File: src/rtl/apb_fsm_controller.sv
// AHB-to-APB bridge control stage.
// Sequences APB SETUP/ACCESS phases and stalls AHB via hreadyout.
module apb_fsm_controller #(
  parameter int ADDR_W = 32,
  parameter int DATA_W = 32,
  parameter int NSEL   = 3
) (
  input  logic              hclk,
  input  logic              hreset,
  input  logic              valid,
  input  logic              hwrite,
  input  logic [ADDR_W-1:0] haddr,
  input  logic [ADDR_W-1:0] haddr1,
  input  logic [DATA_W-1:0] hwdata,
  input  logic [NSEL-1:0]   temp_selx,
  input  logic              pready,
  output logic              hreadyout,
  output logic [NSEL-1:0]   pselx,
  output logic              penable,
  output logic              pwrite,
  output logic [ADDR_W-1:0] paddr,
  output logic [DATA_W-1:0] pwdata
);

  typedef enum logic [1:0] {
    IDLE   = 2'd0,
    WWAIT  = 2'd1,
    SETUP  = 2'd2,
    ACCESS = 2'd3
  } state_e;

  state_e            state_q;
  logic [NSEL-1:0]   sel_q;
  logic [NSEL-1:0]   pselx_q;
  logic              penable_q;
  logic              pwrite_q;
  logic [ADDR_W-1:0] paddr_q;
  logic [DATA_W-1:0] pwdata_q;
  logic              ready;
  logic              accept;

  // AHB is released when idle or when the APB access completes.
  always_comb begin
    ready  = (state_q == IDLE) |
             ((state_q == ACCESS) & pready);
    accept = valid & ready;
  end

  // Protocol sequencer with registered APB outputs.
  always_ff @(posedge hclk or posedge hreset) begin
    if (hreset) begin
      state_q   <= IDLE;
      sel_q     <= '0;
      pselx_q   <= '0;
      penable_q <= 1'b0;
      pwrite_q  <= 1'b0;
      paddr_q   <= '0;
      pwdata_q  <= '0;
    end else begin
      case (state_q)
        IDLE, ACCESS: begin
          // A stalled ACCESS (pready=0) holds everything.
          if (ready) begin
            if (accept && hwrite) begin
              // Write data arrives next cycle; park the select.
              state_q   <= WWAIT;
              sel_q     <= temp_selx;
              pselx_q   <= '0;
              penable_q <= 1'b0;
            end else if (accept) begin
              state_q   <= SETUP;
              pselx_q   <= temp_selx;
              paddr_q   <= haddr;
              pwrite_q  <= 1'b0;
              penable_q <= 1'b0;
            end else begin
              state_q   <= IDLE;
              pselx_q   <= '0;
              penable_q <= 1'b0;
            end
          end
        end
        WWAIT: begin
          state_q   <= SETUP;
          pselx_q   <= sel_q;
          paddr_q   <= haddr1;
          pwdata_q  <= hwdata;
          pwrite_q  <= 1'b1;
          penable_q <= 1'b0;
        end
        SETUP: begin
          state_q   <= ACCESS;
          penable_q <= 1'b1;
        end
        default: begin
          state_q <= IDLE;
        end
      endcase
    end
  end

  assign hreadyout = ready;
  assign pselx     = pselx_q;
  assign penable   = penable_q;
  assign pwrite    = pwrite_q;
  assign paddr     = paddr_q;
  assign pwdata    = pwdata_q;

endmodule

File: config.mk
export PLATFORM = asap7
export DESIGN_NAME = apb_fsm_controller
export DESIGN_NICKNAME = d
export VERILOG_FILES = /design/src/rtl/apb_fsm_controller.sv
export SDC_FILE = /design/constraint.sdc
export NUM_CORES = 1
export LEC_CHECK = 0
export BUFFER_PORTS_ARGS = -buffer_cell BUFx2_ASAP7_75t_R
export CAP_MARGIN = 40
export CORE_MARGIN = 1
export CORE_UTILIZATION = 35
export CORNER = WC
export DETAILED_ROUTE_END_ITERATION = 12
export PLACE_DENSITY_LB_ADDON = 0.15
export SLEW_MARGIN = 40
export SYNTH_ARGS = -nofsm -noshare
export SYNTH_HDL_FRONTEND = slang
export SYNTH_SLANG_ARGS = --single-unit
File: constraint.sdc
# times in ps, capacitances in fF
create_clock -name hclk -period 836 [get_ports hclk]
set_input_delay 83.6 -clock hclk [delete_from_list [all_inputs] [get_ports hclk]]
set_output_delay 83.6 -clock hclk [all_outputs]
set_load 1 [all_outputs]
==> reports/metrics.cfg, run 1 <==
[clock_network]
h-tree-depth = 3
clk_pin_slew_ps = 39
clock_latency_ps = 93
cts_sinks = 74
cts-buffers-inserted = 9
cts_tree = built
cts_hold_buffers = 0
clk_path_buf_depth = 2
ctsResizeCount = 0
postCtsSetupBuffers = 0
cts_root_buf = BUFx4

[detailed_routing]
drt_drc_violations_left = 0
routed_via_density = 6.31
postRouteAntennaNets = 0
wl_m2_um = 545
firstDrtPassIters = 3
wl_m3_um = 619
routedWlPerCell_um = 1.94
dr_wl_m4_um = 202
wl_um = 1450
routed-via-count = 4702
drt_iter0_drc = 90

[cells_and_area]
multi_input_area_sq_um = 21.2
n_antenna_cell = 0
synthToLayoutAreaGrowth_pct = 36.1
seq_area_sq_um = 28.1
nets = 752
final_cells = 745
drive_gt1_share_pct = 49.2
fillers = 880
post-route-util_pct = 48.6

[worst_setup_path]
crit_fanout = 33
cp.required_ps = 899
cp-start-kind = flip-flop
r2r-start = state_q[0]
reg2reg_depth = 6
end_kind = flip-flop
ff2ff_setup_slack_ps = 295
crit_type = reg2reg
reg2reg_to = paddr[15]
worstPathArrival_ps = 604

[die]
initial_core_util_pct = 35.7
fp.dieH_um = 14.6
ios = 174
core-area_sq_um = 156
dieArea_sq_um = 213
die_w_um = 14.6
placementRows = 46

[timing]
grt_setup_unrepaired = no
finalHoldViolCount = 0
worst_slack_ps = 295
fin_crit_sh_pct = 64.7
min_period_ps = 541
fmax_mhz = 1850
tightest_slew_ps = 170
tns_ps = 0
finalMaxSlewViolations = 0
hold_ws_ps = 18.3
fin_skew_ps = 6.65
slew_headroom_pct = 46.8
setup_viol = 0

[global_route]
grt_pass1_vias = 4586
grt_use_total_pct = 8.37
grt_pass1_wl_um = 2260
grt_max_degree = 51
grt_overflow = 0

[power]
power_leakage_uw = 0.728
power.density_mw_per_mm2 = 6390
peakVddDrop_uv = 1530

[placed_design]
port_buffers = 173
dp_hpwl_um = 1050
place_ws_ps = 284
place.gp.congestion = 0.549
dp_cells = 720

[synth]
syn_area_sq_um = 55.6
synthCells = 403
yosysWarnings = 1
ys_ff_latch = 74
yosys.area.top_type = DFFASRHQNx1
ys_seq_area_share_pct = 50.5
yosysTopAreaCellShare_pct = 50.5
synth_area_leaders = DFFASRHQNx1 50%, OA21x2 7.0%, OA211x2 6.7%
synth_cell_types = 21
synth_area_per_cell_sq_um = 0.138

[min_path]
hold_path.class = in2async

[outcome]
status = finished clean

[job]
cap_violations = 0

[flip-flops by register name, summed over array words and instances (netlist names)]
| register | cells |
|---|---|
| paddr | 32 |
| penable | 1 |
| sel_q | 3 |
| state_q | 2 |
| pwrite | 1 |
| pwdata | 32 |
| pselx | 3 |
[cell usage in the layout (no fill, tap or decap)]
master	instances
AO222x2	3
BUFx4	9
AND4x1	2
INVx1	75
BUFx6f	9
NAND2x1	2
OA211x2	32
AO21x2	30
TIEHIx1	74
OAI21x1	2
AO21x1	35
OR4x1	3
AND3x1	32
BUFx2	179
INVx4	2
OA21x2	38
DFFASRHQNx1	74
OR3x1	33
AND2x2	2
INVx6	1
INVx5	3
BUFx3	5
OR2x2	1
OR4x2	1
INVx3	4
BUFx12f	2
[power by group]
part	internal, uW	switching [uW]
Sequential	143	12.0
Clock	19.1	32.1
Combinational	148	128
Total	310	172
[layer usage]
metal	part of all wire [%]	track usage (%)	vias up
M6	0	0	0
M3	43	14.8	347
M5	5.7	3.49	2
M4	14	4.56	84
M2	38	18.7	2496
M1	-	-	1773
M7	0	0	-
[worst max-delay path, stage by stage (launching register included)]
cell,delay [ps]
DFFASRHQNx1,122
BUFx3,52
OR4x2,121
OAI21x1,49
BUFx3,50
BUFx2,65
AO21x2,44
[final cells by class]
| type | count | share of cell area (%) |
|---|---|---|
| sequential | 74 | 37.1 |
| multi-input combinational | 216 | 28.1 |
| timing repair buffer | 195 | 20.3 |
| inverter | 78 | 4.65 |
| tie | 74 | 4.28 |
| tap | 92 | 3.55 |
| clock buffer | 9 | 1.21 |
| clock inverter | 7 | 0.868 |
[cell families (layout without fill, tap and decap cells)]
family | count (synthesis) | after routing | synth area share [%]
flip-flops | 74 | 74 | 50.5
AND/OR/NAND/NOR | 76 | 76 | 12.2
other | 1 | 74 | 0.0787
buffers and inverters | 112 | 289 | 11.2
AO/OA/AOI/OAI | 140 | 140 | 26.1
[through the flow]
| stage | cell area, sq um | power [uW] |
|---|---|---|
| after floorplan | 58.7 | 359 |
| after global placement | 71.7 | 418 |
| after detailed placement | 72.7 | 428 |
| after CTS | 74.3 | 479 |
| after global routing | 75.6 | 504 |
| final | 75.6 | 483 |
[worst max path at each step]
stage / end / slack [ps] / start
floorplan: paddr[0] / 413 / hreset
global placement: paddr[9] / 232 / state_q[0]
global route: paddr[15] / 274 / state_q[0]
CTS: paddr[15] / 277 / state_q[0]
detailed placement: paddr[16] / 284 / state_q[0]
finish: paddr[15] / 295 / state_q[0]
[synth_stat cells]
master        n
AND2x2        2
AND3x1       32
AND4x1        2
AO21x1       35
AO21x2       30
AO222x2       3
BUFx2        29
BUFx3         1
BUFx6f        4
DFFASRHQNx1  74
INVx1        77
INVx2         1
NAND2x1       2
OA211x2      32
OA21x2       38
OAI21x1       2
OR2x2         1
OR3x1        33
OR4x1         3
OR4x2         1
TIEHIx1       1
No activity file was read; power rests on OpenSTA's default activity.
==> run 2: changes to the inputs <==
clock period = 552 ps   (was 836 ps; I/O delays follow)
==> reports/metrics.cfg, run 2 (synthesized netlist as in run 1, its figures left out) <==
[power]
power_frac_clock_pct = 10.3  ; was 10.6%
switching_share_pct = 34.6  ; was 35.7%
peakVddDrop_uv = 2150  ; was 1530 uV
power.density_mw_per_mm2 = 9540  ; was 6390 mW/mm^2
p_seq_share_pct = 33.0  ; was 32.2%
combPwrFrac_pct = 56.7  ; was 57.2%
power.switching_uw = 248  ; was 172 uW
power_leakage_uw = 0.713  ; was 0.728 uW
cellInternalPower_uw = 468  ; was 310 uW

[detailed_routing]
routedWlPerCell_um = 1.93  ; was 1.94 um
dr_wl_m4_um = 175  ; was 202 um
firstDrtPassIters = 4  ; was 3
drt_iter0_drc = 97  ; was 90
routed-via-count = 4655  ; was 4702
wl_m3_um = 615  ; was 619 um
wl_um = 1430  ; was 1450 um
wl_m2_um = 556  ; was 545 um
routed_via_density = 6.27  ; was 6.31
postRouteAntennaNets = 0  ; unchanged
drt_drc_violations_left = 0  ; unchanged

[timing]
fmax_mhz = 2170
hold_ws_ps = 8.67  ; was 18.3 ps
setup_viol = 0  ; unchanged
min_period_ps = 460
grt_setup_unrepaired = no  ; unchanged
fin_crit_sh_pct = 83.4
finalHoldViolCount = 0  ; unchanged
slew_headroom_pct = 46.1  ; was 46.8%
finalMaxSlewViolations = 0  ; unchanged
tns_ps = 0  ; unchanged
tightest_slew_ps = 172  ; was 170 ps
fin_skew_ps = 4.92  ; was 6.65 ps

[die]
ios = 174  ; unchanged
die_w_um = 14.6  ; unchanged
fp.dieH_um = 14.6  ; unchanged
dieArea_sq_um = 213  ; unchanged
initial_core_util_pct = 35.7  ; unchanged
core-area_sq_um = 156  ; unchanged
placementRows = 46  ; unchanged

[cells_and_area]
fillers = 871  ; was 880
synthToLayoutAreaGrowth_pct = 35.2  ; was 36.1%
layout.cells.most_common_list = 189 x BUFx2, 75 x INVx1, 74 x DFFASRHQNx1, 74 x TIEHIx1, 38 x OA21x2  ; was 179 x BUFx2, 75 x INVx1, 74 x DFFASRHQNx1, 74 x TIEHIx1, 38 x OA21x2
post-route-util_pct = 48.3  ; was 48.6%
nets = 752  ; unchanged
final_common_cell = BUFx2  ; unchanged
drive_gt1_share_pct = 48.9  ; was 49.2%
n_antenna_cell = 0  ; unchanged

[clock_network]
cts_root_buf = BUFx4  ; unchanged
cts_sinks = 74  ; unchanged
cts_tree = built  ; unchanged
clk_path_buf_depth = 2  ; unchanged
postCtsSetupBuffers = 0  ; unchanged
h-tree-depth = 3  ; unchanged
clk_pin_slew_ps = 32  ; was 39 ps
cts-buffers-inserted = 9  ; unchanged
clock_latency_ps = 89  ; was 93 ps

[global_route]
grt_pass1_wl_um = 2210  ; was 2260 um
grt_max_degree = 49  ; was 51
grt_use_total_pct = 8.17  ; was 8.37%
grt_overflow = 0  ; unchanged
grt_pass1_vias = 4503  ; was 4586

[worst_setup_path]
crit_fanout = 11  ; was 33
worstPathArrival_ps = 405  ; was 604 ps
end_kind = output port  ; was flip-flop
crit_type = reg2out  ; was reg2reg
cp-start-kind = flip-flop  ; unchanged
cp.required_ps = 497  ; was 899 ps

[outcome]
status = finished clean  ; unchanged

[job]
cap_violations = 0  ; unchanged

[min_path]
hold_path.class = in2reg  ; was in2async

[placed_design]
place.gp.congestion = 0.578  ; was 0.549
dp_hpwl_um = 1060  ; was 1050 um
port_buffers = 173  ; unchanged

## run 2: layout make-up
cell class	instances	area (sq um)	share of cell area [%]
flip-flops and latches	74	28.1	37.4
repair buffers	195	15.0	19.9
multi-input cells	216	21.2	28.3
clock buffers	13	1.41	1.88
tie cells	74	3.24	4.31
inverters	78	3.50	4.66
well taps	92	2.68	3.57
## run 2: routing by layer
metal,vias up,GRT usage (%),share of wire (%)
M1,1770,-,-
M2,2476,18.1,39
M3,319,14.6,43
M4,90,4.11,12
M5,0,3.62,5.7
M6,0,0,0
M7,-,0,0
## run 2: what timing repair did
action | CTS | global route
hold buffers | 1 | 3
gates resized for setup | 0 | 0
endpoints found under the hold margin | 2 | 5
setup endpoints to repair | 0 | 0
## run 2: path summary, 6_finish.rpt
kind	from	end	slack, ps	cells past startpoint
max	state_q[0]	hreadyout	92	5
max in group asynchronous	hreset	paddr[6]	400	6
min in group asynchronous	hreset	paddr[2]	20	4
min	temp_selx[1]	pselx[1]	9	2
max reg2reg	state_q[0]	paddr[1]	144	4
min reg2reg	pwrite	pwrite	86	1
## run 2: through the flow
step / cell area (sq um) / setup WS, ps / total power [uW] / std cells
CTS: 74.1 / 86.2 / 717 / 735
global route: 75.1 / 66.1 / 749 / 742
floorplan: 58.7 / 157 / 544 / 476
detailed placement: 72.6 / 152 / 643 / 721
finish: 75.1 / 91.6 / 717 / 742
global placement: 72.3 / 132 / 636 / 719
## run 2: critical path, stage by stage, from the launching register on
cell,delay (ps)
DFFASRHQNx1,110
INVx2,29
NAND2x1,44
BUFx2,66
AND2x2,37
BUFx2,28
## run 2: power groups by stage
stage                     combinational (uW)  sequential [uW]  clock (uW)
final                                    407              237        73.6
after global routing                     429              240        80.2
after CTS                                405              237        75.4
after floorplan                          307              237           0
after detailed placement                 402              241           0
after global placement                   396              240           0
==> run 3: changes to the inputs <==
clock period = 390 ps   (was 552 ps; I/O delays follow)
==> reports/metrics.cfg, run 3 (synthesized netlist as in run 1, its figures left out) <==
[outcome]
status = finished clean  ; unchanged

[timing]
min_period_ps = 381
tightest_slew_ps = 177  ; was 172 ps
fmax_mhz = 2620
fin_skew_ps = 6.08  ; was 4.92 ps
finalMaxSlewViolations = 0  ; unchanged
worst_slack_ps = 8.74  ; was 91.6 ps
finalHoldViolCount = 0  ; unchanged
setup_viol = 0  ; unchanged
tns_ps = 0  ; unchanged
slew_headroom_pct = 44.8  ; was 46.1%
fin_crit_sh_pct = 97.8

[clock_network]
cts-buffers-inserted = 9  ; unchanged
h-tree-depth = 3  ; unchanged
clk_pin_slew_ps = 35  ; was 32 ps
cts_root_buf = BUFx4  ; unchanged
cts_sinks = 74  ; unchanged
clk_path_buf_depth = 2  ; unchanged
cts_tree = built  ; unchanged
clock_latency_ps = 90  ; was 89 ps

[cells_and_area]
final_common_cell = BUFx2  ; unchanged
drive_gt1_share_pct = 50.7  ; was 48.9%
synthToLayoutAreaGrowth_pct = 38.3  ; was 35.2%
stdcell_area_sq_um = 76.8  ; was 75.1 sq um
post-route-util_pct = 49.4  ; was 48.3%
nets = 770  ; was 752
n_antenna_cell = 0  ; unchanged
layout.cells.most_common_list = 200 x BUFx2, 75 x INVx1, 74 x DFFASRHQNx1, 74 x TIEHIx1, 38 x OA21x2  ; was 189 x BUFx2, 75 x INVx1, 74 x DFFASRHQNx1, 74 x TIEHIx1, 38 x OA21x2

[detailed_routing]
postRouteAntennaNets = 0  ; unchanged
routed-via-count = 4768  ; was 4655
routedWlPerCell_um = 1.84  ; was 1.93 um
drt_iter0_drc = 135  ; was 97
firstDrtPassIters = 4  ; unchanged
drt_drc_violations_left = 0  ; unchanged
wl_um = 1400  ; was 1430 um
routed_via_density = 6.25  ; was 6.27

[die]
die_w_um = 14.6  ; unchanged
ios = 174  ; unchanged
core-area_sq_um = 156  ; unchanged
initial_core_util_pct = 35.7  ; unchanged
placementRows = 46  ; unchanged
dieArea_sq_um = 213  ; unchanged
fp.dieH_um = 14.6  ; unchanged

[power]
power_leakage_uw = 0.741  ; was 0.713 uW
combPwrFrac_pct = 56.6  ; was 56.7%
cellInternalPower_uw = 697  ; was 468 uW
switching_share_pct = 34.0  ; was 34.6%
power_frac_clock_pct = 12.0  ; was 10.3%
power.switching_uw = 359  ; was 248 uW
power.density_mw_per_mm2 = 13700  ; was 9540 mW/mm^2
p_seq_share_pct = 31.4  ; was 33.0%
peakVddDrop_uv = 3330  ; was 2150 uV

[global_route]
grt_pass1_wl_um = 2180  ; was 2210 um
grt_use_total_pct = 8.01  ; was 8.17%
grt_pass1_vias = 4465  ; was 4503
grt_overflow = 0  ; unchanged
grt_max_degree = 34  ; was 49

[placed_design]
place.gp.congestion = 0.544  ; was 0.578
dp_hpwl_um = 1070  ; was 1060 um
place_ws_ps = 7.88  ; was 152 ps
port_buffers = 173  ; unchanged
dpl_cell_area_sq_um = 73.1  ; was 72.6 sq um

[worst_setup_path]
crit_type = reg2reg  ; was reg2out
cp-start-kind = flip-flop  ; unchanged
end_kind = flip-flop  ; was output port
crit_fanout = 8  ; was 11
worstPathArrival_ps = 466  ; was 405 ps
cp.required_ps = 475  ; was 497 ps
ff2ff_setup_slack_ps = 9  ; was 144 ps

[min_path]
hold_path.class = in2reg  ; unchanged

[job]
cap_violations = 0  ; unchanged

-- run 3: cell count changes in the layout (fill, tap and decap cells not counted), sizes merged --
cell,delta
BUF,+21
-- run 3: what timing repair did --
item / CTS / global route
endpoints found under the setup margin: 1 / 33
gates cloned: 1 / 0
pin swaps: 1 / 1
endpoints found under the hold margin: 22 / 4
resized for setup: 6 / 5
setup buffers: 6 / 4
hold buffers: 5 / 4
-- run 3: stage by stage --
stage / hold slack, ps / instances / power, uW
2_1_floorplan: 59.4 / 476 / 770
3_3_place_gp: 70.6 / 727 / 910
3_5_place_dp: 70.8 / 727 / 914
4_1_cts: 2.62 / 755 / 1050
5_1_grt: 1.18 / 763 / 1100
6_report: 6.61 / 763 / 1060
-- run 3: area by class of cell --
type | count | area [sq um]
inverters | 78 | 3.48
tie cells | 74 | 3.24
flip-flops and latches | 74 | 28.1
well taps | 92 | 2.68
clock buffers | 16 | 1.92
multi-input cells | 216 | 21.3
repair buffers | 213 | 16.1
fillers | 860 | 78.8
-- run 3: final timing paths --
check,start,depth (start not counted),to
worst min register to register,pwrite,1,pwrite
max in group asynchronous,hreset,5,pwdata[6]
min in group asynchronous,hreset,4,paddr[3]
worst max-delay path,state_q[0],5,paddr[3]
worst max register to register,state_q[0],5,paddr[3]
worst min-delay path,haddr[26],3,paddr[26]
-- run 3: per-layer routing --
metal  up-vias  track usage, %  wire (um)
M4          91            4.11        181
M2        2541            17.9        527
M5           0            3.31         77
M7           -               0          0
M3         327            14.3        615
M6           0               0          0
M1        1809               -          -
-- run 3: critical path, cell delays in order (launching register included) --
cell and delay (ps):
DFFASRHQNx1 101, BUFx2 45, OR4x2 88, BUFx3 47, OA211x2 55, AO21x2 39
-- run 3: power by group through the flow --
stage | combinational, uW | clock (uW) | sequential, uW
after floorplan | 435 | 0 | 335
after global placement | 569 | 0 | 340
after detailed placement | 573 | 0 | 341
after CTS | 591 | 129 | 332
after global routing | 631 | 135 | 336
final | 597 | 127 | 332
